<file path="src/rtl/control_pkg.sv">
// Shared control encodings for the pipeline: writeback sources, memory
// access sizes (funct3) and the memory-stage state machine.
package control_pkg;

  // Writeback source select
  localparam logic [1:0] WB_FROM_ALU = 2'd0;
  localparam logic [1:0] WB_FROM_MEM = 2'd1;
  localparam logic [1:0] WB_FROM_PC4 = 2'd2;

  // Load/store size, encoded exactly as the instruction funct3 field
  typedef enum logic [2:0] {
    MEM_B  = 3'b000,
    MEM_H  = 3'b001,
    MEM_W  = 3'b010,
    MEM_BU = 3'b100,
    MEM_HU = 3'b101
  } mem_size_e;

  // Data-memory handshake states
  typedef enum logic [1:0] {
    MS_IDLE,
    MS_REQ,
    MS_RSP
  } mem_state_e;

  // Natural alignment: bytes anywhere, halves on even, words on 4-byte boundaries
  function automatic logic is_aligned(input logic [2:0] size, input logic [1:0] addr);
    logic ok;
    case (size[1:0])
      2'b00:   ok = 1'b1;
      2'b01:   ok = ~addr[0];
      default: ok = (addr == 2'b00);
    endcase
    return ok;
  endfunction

endpackage

</file>
<file path="src/rtl/load_align.sv">
// Moves the addressed byte/half of a raw memory word down to bit 0 and
// sign- or zero-extends it according to the load size.
module load_align
  import control_pkg::*;
(
  input  logic [31:0] rdata_i,
  input  logic [1:0]  addr_i,
  input  logic [2:0]  size_i,
  output logic [31:0] data_o
);

  logic [31:0] shifted;

  // Lane shift followed by width-dependent extension
  always_comb begin
    shifted = rdata_i >> {addr_i, 3'b000};
    data_o  = shifted;
    case (size_i)
      MEM_B:   data_o = {{24{shifted[7]}}, shifted[7:0]};
      MEM_H:   data_o = {{16{shifted[15]}}, shifted[15:0]};
      MEM_BU:  data_o = {24'd0, shifted[7:0]};
      MEM_HU:  data_o = {16'd0, shifted[15:0]};
      default: data_o = shifted;
    endcase
  end

endmodule

</file>
<file path="src/rtl/mem_stage.sv">
// Memory-access pipeline stage with the MEM/WB register. Drives the data
// memory handshake, stalls upstream while an access is outstanding, and
// abandons an access with a fault if the response never arrives.
module mem_stage
  import control_pkg::*;
#(
  parameter int unsigned MAX_WAIT = 16
) (
  input  logic        clk,
  input  logic        rst_n,
  input  logic        ex_valid_i,
  input  logic [31:0] ex_alu_result_i,
  input  logic [31:0] ex_store_data_i,
  input  logic [31:0] ex_pc_plus_4_i,
  input  logic        ex_mem_read_i,
  input  logic        ex_mem_write_i,
  input  logic [2:0]  ex_mem_size_i,
  input  logic [1:0]  ex_wb_sel_i,
  input  logic [4:0]  ex_rd_i,
  input  logic        ex_regwrite_i,
  output logic        dmem_req_valid_o,
  input  logic        dmem_req_ready_i,
  output logic        dmem_req_we_o,
  output logic [31:0] dmem_req_addr_o,
  output logic [31:0] dmem_req_wdata_o,
  output logic [3:0]  dmem_req_be_o,
  input  logic        dmem_rsp_valid_i,
  input  logic [31:0] dmem_rsp_rdata_i,
  output logic        mem_stall_o,
  output logic [31:0] memwb_mem_data_o,
  output logic [31:0] memwb_alu_result_o,
  output logic [31:0] memwb_pc_plus_4_o,
  output logic [1:0]  memwb_wb_sel_o,
  output logic [4:0]  memwb_rd_o,
  output logic        memwb_regwrite_o,
  output logic        mem_fault_o
);

  localparam int CW = $clog2(MAX_WAIT + 1);
  localparam logic [CW-1:0] CNT_LAST = CW'(MAX_WAIT - 1);

  mem_state_e  state_q, state_d;
  logic [CW-1:0] cnt_q, cnt_d;

  logic        mem_op, aligned, access, misaligned, is_load;
  logic        req_valid, done, timeout, in_progress, stall;
  logic [31:0] load_data;

  logic [31:0] mem_data_q, mem_data_d;
  logic [31:0] alu_result_q, alu_result_d;
  logic [31:0] pc_plus_4_q, pc_plus_4_d;
  logic [1:0]  wb_sel_q, wb_sel_d;
  logic [4:0]  rd_q, rd_d;
  logic        regwrite_q, regwrite_d;
  logic        fault_q, fault_d;

  // A simultaneous read+write is a store, so a load is read without write
  assign mem_op     = ex_valid_i & (ex_mem_read_i | ex_mem_write_i);
  assign aligned    = is_aligned(ex_mem_size_i, ex_alu_result_i[1:0]);
  assign access     = mem_op & aligned;
  assign misaligned = (state_q == MS_IDLE) & mem_op & ~aligned;
  assign is_load    = ex_mem_read_i & ~ex_mem_write_i;

  load_align u_load_align (
    .rdata_i (dmem_rsp_rdata_i),
    .addr_i  (ex_alu_result_i[1:0]),
    .size_i  (ex_mem_size_i),
    .data_o  (load_data)
  );

  // Handshake sequencing and response timeout counter
  always_comb begin
    state_d   = state_q;
    cnt_d     = cnt_q;
    req_valid = 1'b0;
    done      = 1'b0;
    timeout   = 1'b0;
    unique case (state_q)
      MS_IDLE: begin
        if (access) begin
          req_valid = 1'b1;
          state_d   = dmem_req_ready_i ? MS_RSP : MS_REQ;
        end
      end
      MS_REQ: begin
        req_valid = 1'b1;
        if (dmem_req_ready_i) state_d = MS_RSP;
      end
      MS_RSP: begin
        if (dmem_rsp_valid_i) begin
          done    = 1'b1;
          state_d = MS_IDLE;
          cnt_d   = '0;
        end else if (cnt_q == CNT_LAST) begin
          timeout = 1'b1;
          state_d = MS_IDLE;
          cnt_d   = '0;
        end else begin
          cnt_d = cnt_q + 1'b1;
        end
      end
      default: state_d = MS_IDLE;
    endcase
  end

  assign in_progress = (state_q != MS_IDLE) | access;
  assign stall       = in_progress & ~done & ~timeout;

  // Request payload comes straight from EX/MEM, which upstream holds while stalled
  always_comb begin
    dmem_req_addr_o = {ex_alu_result_i[31:2], 2'b00};
    dmem_req_we_o   = ex_mem_write_i;
    unique case (ex_mem_size_i[1:0])
      2'b00: begin
        dmem_req_be_o    = 4'b0001 << ex_alu_result_i[1:0];
        dmem_req_wdata_o = {4{ex_store_data_i[7:0]}};
      end
      2'b01: begin
        dmem_req_be_o    = 4'b0011 << ex_alu_result_i[1:0];
        dmem_req_wdata_o = {2{ex_store_data_i[15:0]}};
      end
      default: begin
        dmem_req_be_o    = 4'b1111;
        dmem_req_wdata_o = ex_store_data_i;
      end
    endcase
  end

  assign dmem_req_valid_o = rst_n & req_valid;
  assign mem_stall_o      = rst_n & stall;

  // MEM/WB next value: a bubble while stalled, otherwise the EX/MEM slot
  always_comb begin
    mem_data_d   = '0;
    alu_result_d = '0;
    pc_plus_4_d  = '0;
    wb_sel_d     = WB_FROM_ALU;
    rd_d         = '0;
    regwrite_d   = 1'b0;
    fault_d      = 1'b0;
    if (!stall) begin
      alu_result_d = ex_alu_result_i;
      pc_plus_4_d  = ex_pc_plus_4_i;
      wb_sel_d     = ex_wb_sel_i;
      rd_d         = ex_rd_i;
      regwrite_d   = ex_valid_i & ex_regwrite_i & ~misaligned & ~timeout;
      fault_d      = misaligned | timeout;
      if (done && is_load) mem_data_d = load_data;
    end
  end

  // State, counter and MEM/WB registers
  always_ff @(posedge clk or negedge rst_n) begin
    if (!rst_n) begin
      state_q      <= MS_IDLE;
      cnt_q        <= '0;
      mem_data_q   <= '0;
      alu_result_q <= '0;
      pc_plus_4_q  <= '0;
      wb_sel_q     <= WB_FROM_ALU;
      rd_q         <= '0;
      regwrite_q   <= 1'b0;
      fault_q      <= 1'b0;
    end else begin
      state_q      <= state_d;
      cnt_q        <= cnt_d;
      mem_data_q   <= mem_data_d;
      alu_result_q <= alu_result_d;
      pc_plus_4_q  <= pc_plus_4_d;
      wb_sel_q     <= wb_sel_d;
      rd_q         <= rd_d;
      regwrite_q   <= regwrite_d;
      fault_q      <= fault_d;
    end
  end

  assign memwb_mem_data_o   = mem_data_q;
  assign memwb_alu_result_o = alu_result_q;
  assign memwb_pc_plus_4_o  = pc_plus_4_q;
  assign memwb_wb_sel_o     = wb_sel_q;
  assign memwb_rd_o         = rd_q;
  assign memwb_regwrite_o   = regwrite_q;
  assign mem_fault_o        = fault_q;

endmodule

</file>
<file path="config.mk">
export PLATFORM = asap7
export DESIGN_NAME = mem_stage
export DESIGN_NICKNAME = d
export VERILOG_FILES = /design/src/rtl/control_pkg.sv /design/src/rtl/load_align.sv /design/src/rtl/mem_stage.sv
export SDC_FILE = /design/constraint.sdc
export NUM_CORES = 1
export LEC_CHECK = 0
export ABC_AREA = 1
export BUFFER_PORTS_ARGS = -buffer_cell BUFx2_ASAP7_75t_R
export CAP_MARGIN = 20
export CORE_UTILIZATION = 41
export CORNER = BC
export DETAILED_ROUTE_END_ITERATION = 10
export PLACE_DENSITY = 0.72
export SLEW_MARGIN = 15
export SYNTH_ARGS = -nofsm -noshare
export SYNTH_HDL_FRONTEND = slang
export SYNTH_SLANG_ARGS = --single-unit
</file>
<file path="constraint.sdc">
# times in ps, capacitances in fF
create_clock -name clk -period 240 [get_ports clk]
set_clock_uncertainty 20 [all_clocks]
set_input_delay 12 -clock clk [delete_from_list [all_inputs] [get_ports clk]]
set_output_delay 12 -clock clk [all_outputs]
set_load 2 [all_outputs]
</file>
* Word level (Yosys, flattened, before mapping)
Cells that the tools add are included.
** Storage, ports and cells
- Input bits :: 146
- Flip-flop bits (word level) :: 112
- Output and inout port bits :: 176
** Cells by class
- Muxes and demuxes :: 27
- $add $sub $neg :: 1
- Shifts and indexed selects :: 3
- Equal/unequal tests :: 10
- Reduce and logical (&&, ||, !) cells :: 7
- Bitwise operators :: 21
** Operator list (number)
- two-way mux 32 bit :: 4
- one-hot mux 32 bit (4 select lines) :: 1
- one-hot mux 32 bit (2 select lines) :: 1
- >> shifter 32 x 5 -> 32 bit :: 1
- two-way mux 5 bit :: 3
- AND 1 bit :: 12
- two-way mux 2 bit :: 6
- two-way mux 1 bit :: 8
- one-hot mux 4 bit (2 select lines) :: 1
- equality test 3 bit, second input constant :: 2
- logical NOT 2 bit :: 3
- NOT 1 bit :: 6
- one-hot mux 2 bit (3 select lines) :: 1
- adder 5 x 1 -> 5 bit, second input constant :: 1
- equality test 5 x 4 -> 1 bit, second input constant :: 1
- equality test 2 x 1 -> 1 bit, second input constant :: 2
- != test 2 bit, second input constant :: 2
- one-hot mux 1 bit (2 select lines) :: 2
- left shift 1 x 2 -> 4 bit, first input constant :: 1
- left shift 2 x 2 -> 4 bit, first input constant :: 1
- equality test 3 x 1 -> 1 bit, second input constant :: 1
- logical NOT 3 bit :: 1
- != test 3 bit, second input constant :: 1
- bitwise OR 1 bit :: 3
- 4 further kinds :: 4

* Logic depth before layout (Yosys ltp)
Gate-level depths: netlist of the first run.
- Word-level depth :: 8
- Depth in mapped cells :: 8

* Modules after synthesis
From an unflattened synthesis of the first run, not the netlist that was laid out.
** Unflattened totals
- Cell total of the unflattened synthesis :: 722
- Area, all modules :: 90.702 um2
** By module, submodules not included
- mem_stage :: instances 1, area each 74.664 um2, cells each 560
- load_align :: instances 1, area each 16.038 um2, cells each 162

* Least setup slack after synthesis of the first run
Ideal clock, no wire load.
- Kind :: register to register
- Start point :: register state_q[1]
- End point :: register mem_data_q[10] (netlist: memwb_mem_data_o[10])
- Slack :: 33.8 ps
- Data arrival time :: 170.9 ps
- Stages on the path, launching flop included :: 7
- Required time :: 204.7 ps
- Cells stage by stage :: DFFASRHQNx1 -> NOR2x1 -> INVx1 -> OR4x1 -> BUFx2 -> BUFx3 -> AOI21x1
** Between the ends
- Cells in the longest elaborated chain, start to end :: 6
- Elaborated cells between the ends (all ways) :: 12
- Those cells by class :: eq/ne (1); mux (4); bitwise (5); reduce/logical (2)
** RTL lines
- start, declared :: RTL line mem_stage.sv:42 : mem_state_e state_q, state_d;
- start signal, assigned :: RTL line mem_stage.sv:165 : state_q <= state_d;
- equality test 2 bit :: RTL line mem_stage.sv:78 : unique case (state_q)
- two-way mux 1 bit :: RTL line mem_stage.sv:78
- NOT 1 bit :: RTL line mem_stage.sv:107 : assign stall = in_progress & ~done & ~timeout;
- AND 1 bit (2 in a row) :: RTL line mem_stage.sv:107
- two-way mux 32 bit (*) :: RTL line mem_stage.sv:141 : if (!stall) begin
- net mem_data_d[10] :: RTL line mem_stage.sv:49 : logic [31:0] mem_data_q, mem_data_d;
- end signal, assigned :: RTL line mem_stage.sv:167 : mem_data_q <= mem_data_d;
- end, declared :: RTL line mem_stage.sv:49
The timed path passes the listed nets; every way through them passes the cells marked *.
A chain may end at the register's enable or synchronous reset.

* Worst setup path after layout of the first run
- Start point :: register cnt_q[0]
- End point :: output mem_stall_o
** Between the ends
- Cells in the longest elaborated chain, start to end :: 7
** RTL lines
- start, declared :: RTL line mem_stage.sv:43 : logic [CW-1:0] cnt_q, cnt_d;
- start signal, assigned :: RTL line mem_stage.sv:166 : cnt_q <= cnt_d;
- equality test 5 x 4 -> 1 bit :: RTL line mem_stage.sv:94 : end else if (cnt_q == CNT_LAST) begin
- two-way mux 1 bit :: RTL line mem_stage.sv:94
- two-way mux 1 bit :: RTL line mem_stage.sv:90 : if (dmem_rsp_valid_i) begin
- two-way mux 1 bit :: RTL line mem_stage.sv:78
- NOT 1 bit :: RTL line mem_stage.sv:107
- AND 1 bit :: RTL line mem_stage.sv:107
- AND 1 bit :: RTL line mem_stage.sv:130 : assign mem_stall_o = rst_n & stall;
- end, declared :: RTL line mem_stage.sv:29 : output logic mem_stall_o,
No other way between the ends.

==> results of run 1 <==
==> worst max path at each step <==
stage | start | endpoint | slack [ps] | cells past startpoint
final | cnt_q[0] | mem_stall_o | 8 | 6
after global routing | cnt_q[0] | mem_stall_o | -1 | 6
after CTS | cnt_q[1] | mem_stall_o | 2 | 6
after detailed placement | cnt_q[0] | memwb_pc_plus_4_o[20] | 21 | 7
after global placement | cnt_q[0] | memwb_pc_plus_4_o[22] | 23 | 7
after floorplan | state_q[1] | memwb_mem_data_o[10] | 34 | 6
==> layout by cell type, fill, tap and decap left out, drive strengths merged <==
master	Yosys	routed
AOI22	7	7
NOR2	18	18
BUF	63	836
TIEHI	1	112
AND2	101	101
OAI22	7	7
INV	141	145
NAND2	33	33
AO22	2	2
AO221	8	8
AO21	32	32
DFFASRHQN	112	112
OA21	1	1
CKINVDC	0	2
TIELO	1	2
AND4	1	1
AND3	10	10
OAI21	16	16
OR4	1	1
NAND3	3	3
AOI21	36	36
XOR2	2	2
==> report_power, final <==
part / internal (uW) / switching [uW] / total [uW]
Clock: 113 / 266 / 379
Combinational: 753 / 668 / 1420
Sequential: 781 / 77.5 / 858
==> layout make-up <==
| cell class | instances | area, um2 |
|---|---|---|
| Timing Repair Buffer | 827 | 60.86 |
| Fill cell | 752 | 49.94 |
| Sequential cell | 112 | 42.46 |
| Multi-Input combinational cell | 278 | 28.45 |
| Inverter | 141 | 6.182 |
| Tie cell | 114 | 4.986 |
| Tap cell | 104 | 3.033 |
| Clock inverter | 6 | 1.064 |
| Clock buffer | 9 | 0.9185 |
==> stage by stage <==
stage | cells | hold WS [ps] | utilization (%) | worst slack [ps] | power [uW]
finish | 1591 | -22.74 | 74.76 | 7.838 | 2659
global route | 1591 | -24.30 | 74.76 | -1.353 | 2723
CTS | 1324 | -48.71 | 64.91 | 2.466 | 2462
detailed placement | 1084 | 5.216 | 55.61 | 20.79 | 1886
global placement | 1084 | 5.140 | 55.61 | 23.21 | 1874
floorplan | 708 | -24.90 | - | 33.81 | 1560
==> worst reg2reg max path: stages (launching register included) <==
cell         delay (ps)
DFFASRHQNx1          57
NOR2x1               14
INVx1                16
OR4x2                45
BUFx6f               28
AOI21x1              21
BUFx2                16
==> cells by family (layout without fill, tap and decap cells) <==
kind of cell | Yosys count | after routing | share of synthesized area, %
buffers and inverters | 204 | 983 | 13.61
AND/OR/NAND/NOR | 167 | 167 | 19.08
flip-flops | 112 | 112 | 51.68
AO/OA/AOI/OAI | 109 | 109 | 15.14
other | 2 | 114 | 0.1065
XOR/XNOR | 2 | 2 | 0.3904
==> routing by layer <==
layer,vias up,GRT usage [%]
M1,3402,-
M2,4824,21.69
M3,871,25.44
M4,187,4.990
M5,4,4.111
M6,0,0
M7,-,0
==> registers in the layout (all words and copies together) (netlist names) <==
name,cells
cnt_q,5
mem_fault_o,1
memwb_alu_result_o,32
memwb_mem_data_o,32
memwb_pc_plus_4_o,32
memwb_rd_o,5
memwb_regwrite_o,1
memwb_wb_sel_o,2
state_q,2
==> what timing repair did <==
item / 4_1_cts / 5_1_grt
hold buffers: 223 / 266
setup endpoints to repair: 1 / 3
resized for setup: 0 / 1
gates cloned: 0 / 0
hold endpoints to repair: 132 / 112
setup buffers: 2 / 1
pin swaps: 0 / 2
==> flow_metrics.env, run 1 <==
export IMPL_outcome="finished, violations left"
export IMPL_violations="negative hold slack"
export IMPL_dr_wl_m3_um=1685
export IMPL_die_area_um2=261.0
export IMPL_postSynthAreaPerCell_um2=0.1378
export IMPL_arrival_ps=200
export IMPL_routed_via_count=9288
export IMPL_cp_buffers_inverters=1
export IMPL_die_h_um=16.16
export IMPL_vias_per_cell=5.838
export IMPL_grt_pass1_vias=7590
export IMPL_leakage_uw=0.07602
export IMPL_initial_core_util_pct=41.52
export IMPL_h_tree_depth=3
export IMPL_grt_overflow=0
export IMPL_slew_limit_headroom_pct=59.06
export IMPL_async_reset_ff_share_pct=100.0
export IMPL_cp_slowest_stage_delay_ps=47
export IMPL_hold_depth=5
export IMPL_place_congestion=0.5666
export IMPL_finalCritPeriodShare_pct=96.73
export IMPL_final_area_um2=147.9
export IMPL_area_growth_pct=80.07
export IMPL_nets=1629
export IMPL_rsz0062_at_grt="true"
export IMPL_clkSinkCount=112
export IMPL_dr_pass1_iters=4
export IMPL_regToRegEndpoint="memwb_mem_data_o[1]"
export IMPL_finalHoldViolations=26
export IMPL_wl_m4_um=471
export IMPL_hold_end="memwb_mem_data_o[5]"
export IMPL_wl_per_cell_um=2.046
export IMPL_synth_top_area_cell="DFFASRHQNx1"
export IMPL_cts_tree="built"
export IMPL_fp_dieW_um=16.16
export IMPL_worstHoldPathType="in -> reg"
export IMPL_syn_cell_area_um2=82.16
export IMPL_insertion_delay_ps=51
export IMPL_path_delay_family="simple AND/OR/NAND/NOR gates"
export IMPL_postPlaceCellArea_um2=110.0
export IMPL_reg2reg_depth=6
export IMPL_critical_path_required_ps=208
export IMPL_clockRootBuffer="BUFx4"
export IMPL_synthTopCellsByArea="DFFASRHQNx1 52%, AND2x2 9.7%, INVx1 7.5%"
export IMPL_ctsLongestPathBuffers=2
export IMPL_synth_top_area_share_pct=51.68
export IMPL_ys_ff_latch=112
export IMPL_synth_ff_type="DFFASRHQNx1"
export IMPL_min_period_ps=232.2
export IMPL_cp_start_kind="register"
export IMPL_diodes=0
export IMPL_crit_chain="NOR2x1 -> NAND2x1 -> NOR2x1 -> OAI21x1 -> AND3x1 -> BUFx2"
export IMPL_worst_pin_slew_ps=131.0
export IMPL_syn_inst=596
export IMPL_hold_start="dmem_rsp_rdata_i[13]"
export IMPL_synth_cell_type_count=28
export IMPL_io_buffer_count=319
export IMPL_whs_ps=-22.74
export IMPL_cts_made_buffers=9
export IMPL_postRouteAntennaNets=0
export IMPL_totalWireLength_um=3255
export IMPL_fmax_mhz=4307
export IMPL_ir_worst_vdd_v=0.008483
export IMPL_max_cap_violations=0
export IMPL_highest_layer="M6"
export IMPL_crit_path_max_fanout=4
export IMPL_io_pins=322
export IMPL_reg2reg_setup_slack_ps=10
export IMPL_coreArea_um2=197.9
export IMPL_yosys_warnings=1
export IMPL_slew_viol_final=0
export IMPL_p_per_area_nw_per_um2=17970
export IMPL_grt_max_degree=93
export IMPL_end_kind="primary output"
export IMPL_setup_violations=0
export IMPL_synth_most_common_cell="INVx1"
export IMPL_drc=0
export IMPL_drive_gt1_share_pct=64.02
export IMPL_wl_m2_um=897
export IMPL_std_cell_rows=52
export IMPL_dpl_hpwl_um=1729
export IMPL_grt_pass1_wl_um=3809
export IMPL_critPathMostFrequentCell="NOR2x1"
export IMPL_slowest_stage="DFFASRHQNx1"
export IMPL_ys_top_cells_by_count="140 x INVx1, 112 x DFFASRHQNx1, 91 x AND2x2, 55 x BUFx2, 36 x AOI21x1"
export IMPL_finalSetupTns_ps=0
export IMPL_seq_area_frac_synth_pct=51.68
export IMPL_drt_iter0_drc=263
export IMPL_clk_pin_slew_worst_paths_ps=26
export IMPL_grt_usage_pct=11.55
export IMPL_rr_startpoint="state_q[1]"
export IMPL_worstSetupPathType="reg -> out"
Power figures use the tool's default switching activity.
==> inputs of run 2 (changes only) <==
--- a/config.mk
+++ b/config.mk
@@ -7,10 +7,10 @@
 export LEC_CHECK = 0
 export ABC_AREA = 1
-export BUFFER_PORTS_ARGS = -buffer_cell BUFx2_ASAP7_75t_R
 export CAP_MARGIN = 20
 export CORE_UTILIZATION = 41
 export CORNER = BC
 export DETAILED_ROUTE_END_ITERATION = 10
-export PLACE_DENSITY = 0.72
+export DONT_BUFFER_PORTS = 1
+export REMOVE_ABC_BUFFERS = 1
 export SLEW_MARGIN = 15
 export SYNTH_ARGS = -nofsm -noshare
==> constraint.sdc (replaced) <==
# times in ps, capacitances in fF
create_clock -name clk -period 240 [get_ports clk]
set_clock_uncertainty 20 [all_clocks]
set_input_delay 0 -clock clk [delete_from_list [all_inputs] [get_ports clk]]
set_output_delay 0 -clock clk [all_outputs]
set_load 2 [all_outputs]
==> run 2 against run 1 <==
  * The run still ends with negative hold slack unresolved
  * Clock power about the same
  * First-iteration DRC count decreased by 56%
  * Combinational power decreased by 36%
  * Register-to-register slack about the same
  * Utilization decreased by 17 points
  * Cell count decreased by 30%
  * Non-clock buffer count decreased by 473
  * Largest cell class is now sequential cells
==> flow_metrics.env, run 2 (same netlist as run 1, synthesis figures left out) <==
export IMPL_outcome="finished, violations left"
export IMPL_violations="negative hold slack"
export IMPL_max_cap_violations=0
export IMPL_end_kind="primary output"
export IMPL_leakage_uw=0.05440
export IMPL_insertion_delay_ps=52
export IMPL_whs_ps=-44.41
export IMPL_area_growth_pct=38.44
export IMPL_min_period_ps=229.5
export IMPL_worstSetupPathType="reg -> out"
export IMPL_critPathMostFrequentCell="NOR2x1"
export IMPL_cts_tree="built"
export IMPL_grt_usage_pct=9.219
export IMPL_wl_m4_um=347
export IMPL_final_cell_mix="343 x BUFx2, 140 x INVx1, 112 x DFFASRHQNx1, 112 x TIEHIx1, 91 x AND2x2"
export IMPL_slowest_stage="DFFASRHQNx1"
export IMPL_cp_slowest_stage_delay_ps=57
export IMPL_postCtsSetupBuffers=0
export IMPL_clkSinkCount=112
export IMPL_ir_worst_vdd_v=0.005054
export IMPL_nets=1156
export IMPL_setup_violations=0
export IMPL_drc=0
export IMPL_die_area_um2=261.0
export IMPL_std_cell_rows=52
export IMPL_routed_via_count=6664
export IMPL_fmax_mhz=4358
export IMPL_drive_gt1_share_pct=47.29
export IMPL_cts_made_buffers=9
export IMPL_dpl_worst_slack_ps=20.97
export IMPL_io_buffer_count=0
export IMPL_cp_start_kind="register"
export IMPL_vias_per_cell=5.955
export IMPL_path_delay_family="simple AND/OR/NAND/NOR gates"
export IMPL_grt_busiest_layer="M2"
export IMPL_mostFrequentLayoutCell="BUFx2"
export IMPL_crit_path_max_fanout=4
export IMPL_grt_pass1_wl_um=3090
export IMPL_worst_pin_slew_ps=180.4
export IMPL_clockRootBuffer="BUFx4"
export IMPL_ctsLongestPathBuffers=2
export IMPL_grt_overflow=0
export IMPL_dr_wl_m3_um=1078
export IMPL_crit_chain="NOR2x1 -> NAND2x1 -> NOR2x1 -> OAI21x1 -> AND3x1"
export IMPL_postRouteAntennaNets=0
export IMPL_slew_limit_headroom_pct=43.64
export IMPL_diodes=0
export IMPL_initial_core_util_pct=41.52
export IMPL_wl_per_cell_um=2.029
export IMPL_slew_viol_final=0
export IMPL_dpl_hpwl_um=1482
export IMPL_drt_iter0_drc=116
export IMPL_arrival_ps=209
export IMPL_clk_pin_slew_worst_paths_ps=27
export IMPL_gr_usage_m2_pct=18.87
export IMPL_p_per_area_nw_per_um2=18790
export IMPL_cp_buffers_inverters=0
export IMPL_critical_path_required_ps=220
export IMPL_worstHoldPathType="in -> reg"
export IMPL_finalSetupTns_ps=0
export IMPL_finalHoldViolations=146
export IMPL_rsz0062_at_grt="false"
export IMPL_fp_dieW_um=16.16
export IMPL_die_h_um=16.16
export IMPL_worst_slack_ps=10.55
export IMPL_h_tree_depth=3
export IMPL_dr_pass1_iters=4
export IMPL_grt_max_degree=113
export IMPL_io_pins=322
export IMPL_m4_usage_pct=5.394
export IMPL_grt_pass1_vias=5737
export IMPL_wl_m2_um=712
export IMPL_place_congestion=0.5933
export IMPL_grtUsagem3_pct=17.40
export IMPL_totalWireLength_um=2271
export IMPL_finalCritPeriodShare_pct=95.61
export IMPL_coreArea_um2=197.9
run 2: changes by cell type in the layout (fill, tap and decap cells not counted), sizes merged:
cell	before	now
BUF	836	363
CKINVDC	2	3
run 2: worst paths after layout:
kind,from,end,slack (ps),cells past startpoint
min in group asynchronous,rst_n,memwb_pc_plus_4_o[20],-1,6
min,dmem_rsp_rdata_i[18],memwb_mem_data_o[2],-44,4
max in group asynchronous,rst_n,memwb_mem_data_o[25],138,6
min reg2reg,cnt_q[3],cnt_q[3],33,2
max reg2reg,state_q[1],memwb_mem_data_o[14],12,6
max,cnt_q[0],mem_stall_o,11,5
run 2: worst register-to-register path, delay by kind of cell, from the launching register on:
kind / cells / stage delay (ps)
buf+inv: 3 / 62
compound gates: 1 / 13
flops: 1 / 58
simple gates: 2 / 62
run 2: metal layers:
| metal | share of wire (%) | vias up |
|---|---|---|
| M1 | - | 2457 |
| M6 | 0 | 0 |
| M4 | 15 | 155 |
| M2 | 31 | 3452 |
| M7 | 0 | - |
| M5 | 5.8 | 2 |
| M3 | 47 | 598 |
run 2: through the flow:
step	utilization [%]	total power (uW)	hold slack (ps)	instances	cell area, um2
final	57.48	2137	-44.41	1119	113.7
after global routing	57.48	2207	-46.22	1119	113.7
after CTS	50.51	2061	-65.90	930	99.95
after detailed placement	43.52	1589	-32.91	758	86.11
after global placement	43.52	1581	-31.11	758	86.11
after floorplan	-	1492	-36.90	645	82.06
run 2: timing repair:
| item | CTS | global route |
|---|---|---|
| endpoints found under the setup margin | 0 | 6 |
| hold buffers | 156 | 189 |
| endpoints found under the hold margin | 288 | 175 |
run 2: layout make-up:
class | count | area [um2]
fillers | 986 | 84.14
tie cells | 114 | 4.986
flip-flops and latches | 112 | 42.46
clock inverters | 7 | 1.341
multi-input cells | 278 | 28.45
inverters | 141 | 6.182
clock buffers | 9 | 0.9185
well taps | 104 | 3.033
repair buffers | 354 | 26.38
run 2: report_power, final:
| group | switching [uW] | leakage [uW] | total [uW] | internal, uW |
|---|---|---|---|---|
| combinational | 496 | 0.0411 | 906 | 410 |
| sequential | 70.4 | 0.0120 | 852 | 781 |
| clock | 262 | 0.00129 | 380 | 118 |
| total | 828 | 0.0544 | 2140 | 1310 |
==> inputs of run 3 (changes only) <==
Settings changed: ABC_AREA 1 to default, MAX_ROUTING_LAYER from default to M5.
==> run 3 against run 2 <==
  * Maximum frequency decreased by 0.34%
  * Setup slack got worse by 0.77 ps
  * Sequential cell count unchanged
  * Clock power increased by 12%
  * Largest cell class unchanged
  * The run still ends with negative hold slack unresolved
  * Design area increased by 5.1%
  * Wire length increased by 5.5%
==> flow_metrics.env, run 3 <==
export IMPL_synth_top_area_share_pct=48.47
export IMPL_finalSetupTns_ps=0
export IMPL_synth_comb_area_leader="simple AND/OR/NAND/NOR gates"
export IMPL_wl_per_cell_um=2.074
export IMPL_yosys_warnings=1
export IMPL_totalWireLength_um=2397
export IMPL_std_cell_rows=53
export IMPL_cp_buffers_inverters=1
export IMPL_cp_start_kind="register"
export IMPL_grt_usage_pct=11.69
export IMPL_slew_limit_headroom_pct=32.07
export IMPL_postPlaceCellArea_um2=89.55
export IMPL_regToRegEndpoint="memwb_mem_data_o[7]"
export IMPL_crit_chain="NOR3x1 -> AND2x2 -> AO21x1 -> AO21x2 -> BUFx6f -> NOR2x2"
export IMPL_vias_per_cell=6.104
export IMPL_outcome="finished, violations left"
export IMPL_synth_top_area_cell="DFFASRHQNx1"
export IMPL_hold_depth=2
export IMPL_grt_max_degree=113
export IMPL_slowest_stage="DFFASRHQNx1"
export IMPL_placed_cells=773
export IMPL_synthSimpleGateAreaFrac_pct=23.83
export IMPL_rsz0062_at_grt="false"
export IMPL_synthXorXnorAreaFrac_pct=0
export IMPL_h_tree_depth=3
export IMPL_synth_cell_type_count=29
export IMPL_end_kind="primary output"
export IMPL_min_period_ps=230.2
export IMPL_grt_overflow=0
export IMPL_coreArea_um2=208.6
export IMPL_ys_top_cells_by_count="120 x INVx1, 112 x DFFASRHQNx1, 69 x AND2x2, 69 x AND2x4, 64 x AO21x1"
export IMPL_drc=0
export IMPL_path_delay_family="flip-flops"
export IMPL_synth_most_common_cell="INVx1"
export IMPL_crit_path_max_fanout=11
export IMPL_synth_fa_ha_area_share_pct=0
export IMPL_fp_dieW_um=16.62
export IMPL_reg2reg_depth=7
export IMPL_final_cell_mix="352 x BUFx2, 120 x INVx1, 112 x DFFASRHQNx1, 112 x TIEHIx1"
export IMPL_ys_ff_latch=112
export IMPL_worst_slack_ps=9.773
export IMPL_routed_via_count=7056
export IMPL_arrival_ps=210
export IMPL_ctsLongestPathBuffers=2
export IMPL_drive_gt1_share_pct=55.71
export IMPL_die_h_um=16.62
export IMPL_drt_iter0_drc=138
export IMPL_rr_startpoint="state_q[1]"
export IMPL_postRouteAntennaNets=0
export IMPL_grt_pass1_vias=5935
export IMPL_worstSetupPathType="reg -> out"
export IMPL_area_growth_pct=36.45
export IMPL_grt_pass1_wl_um=3154
export IMPL_final_area_um2=119.5
export IMPL_worst_pin_slew_ps=217.4
export IMPL_place_congestion=0.6209
export IMPL_hold_end="memwb_regwrite_o"
export IMPL_synthTopCellsByArea="DFFASRHQNx1 48%, AND2x4 11%, AND2x2 6.9%"
export IMPL_reg2reg_setup_slack_ps=20
export IMPL_io_pins=322
export IMPL_cp_slowest_stage_delay_ps=49
export IMPL_synth_ff_type="DFFASRHQNx1"
export IMPL_setup_violations=0
export IMPL_whs_ps=-65.51
export IMPL_mostFrequentLayoutCell="BUFx2"
export IMPL_postSynthAreaPerCell_um2=0.1420
export IMPL_final_cell_count_no_fill=1156
export IMPL_io_buffer_count=0
export IMPL_dr_pass1_iters=4
export IMPL_worstHoldPathType="in -> reg"
export IMPL_critical_path_required_ps=220
export IMPL_finalCritPeriodShare_pct=95.93
export IMPL_clk_pin_slew_worst_paths_ps=27
export IMPL_cts_made_buffers=9
export IMPL_fmax_mhz=4344
export IMPL_hold_start="ex_regwrite_i"
export IMPL_insertion_delay_ps=52
export IMPL_async_reset_ff_share_pct=100.0
export IMPL_violations="negative hold slack"
export IMPL_p_per_area_nw_per_um2=14470
export IMPL_clkSinkCount=112
export IMPL_clockRootBuffer="BUFx4"
export IMPL_max_cap_violations=0
export IMPL_finalHoldViolations=132
export IMPL_dpl_worst_slack_ps=25.95
export IMPL_num_fill_cells=957
export IMPL_nets=1191
export IMPL_syn_inst=617
export IMPL_leakage_uw=0.06488
export IMPL_die_area_um2=276.1
export IMPL_cts_tree="built"
export IMPL_initial_core_util_pct=41.98
export IMPL_synth_compound_area_share_pct=13.48
export IMPL_seq_area_frac_synth_pct=48.47
export IMPL_syn_cell_area_um2=87.60
export IMPL_dpl_hpwl_um=1479
export IMPL_diodes=0
export IMPL_slew_viol_final=0
export IMPL_ir_worst_vdd_v=0.004589
==> run 3: cell types whose count changed after synthesis, moves of 22 or more <==
cell     previous run  this run
AND2x2             91        69
AND2x4             10        69
AO21x1             32        64
AOI21x1            36         1
NAND2x1            32         7
OA21x2              1        30
==> run 3: kinds of logic after synthesis <==
| logic type | Yosys count |
|---|---|
| buffers and inverters | 194 |
| other | 2 |
| AND/OR/NAND/NOR | 190 |
| flip-flops | 112 |
| AO/OA/AOI/OAI | 119 |
==> run 3: repair_timing <==
action                                  4_1_cts  5_1_grt
pin swaps                                     0        2
setup buffers                                 1       12
hold buffers                                161      193
hold endpoints to repair                    282      162
endpoints found under the setup margin        1        1
==> run 3: worst max path at each step <==
stage	end	slack, ps	depth (start not counted)	start
floorplan	memwb_regwrite_o	-166	5	cnt_q[0]
global placement	memwb_regwrite_o	30	6	cnt_q[2]
detailed placement	memwb_regwrite_o	26	6	cnt_q[2]
CTS	mem_stall_o	-0.0005	6	cnt_q[0]
global route	mem_stall_o	0.4	6	cnt_q[1]
finish	mem_stall_o	10	6	cnt_q[1]
==> run 3: metal layers <==
layer	track usage, %	routed length, um
M2	19.13	820
M3	16.82	1147
M4	3.953	280
M5	4.544	149
M6	-	0
M7	-	0
==> run 3: layout make-up <==
class                   instances  area (um2)  share of cell area, %
clock buffers                  10       1.152                 0.9636
clock inverters                 6       1.560                  1.305
flip-flops and latches        112       42.46                  35.52
tie cells                     114       4.986                  4.172
inverters                     122       5.380                  4.501
well taps                     106       3.091                  2.586
repair buffers                377       28.14                  23.54
multi-input cells             309       32.76                  27.41
==> run 3: where the power goes <==
| part | leakage [uW] | switching (uW) | internal [uW] | total, uW |
|---|---|---|---|---|
| Combinational | 0.0511 | 317 | 348 | 665 |
| Clock | 0.00160 | 276 | 150 | 426 |
| Sequential | 0.0122 | 35.9 | 603 | 638 |
| Total | 0.0649 | 629 | 1100 | 1730 |
==> run 3: per-stage QoR <==
| stage | util [%] | power (uW) |
|---|---|---|
| global route | 57.29 | 1785 |
| finish | 57.29 | 1729 |
| global placement | 42.92 | 1088 |
| CTS | 50.01 | 1618 |
| floorplan | - | 1100 |
| detailed placement | 42.92 | 1093 |
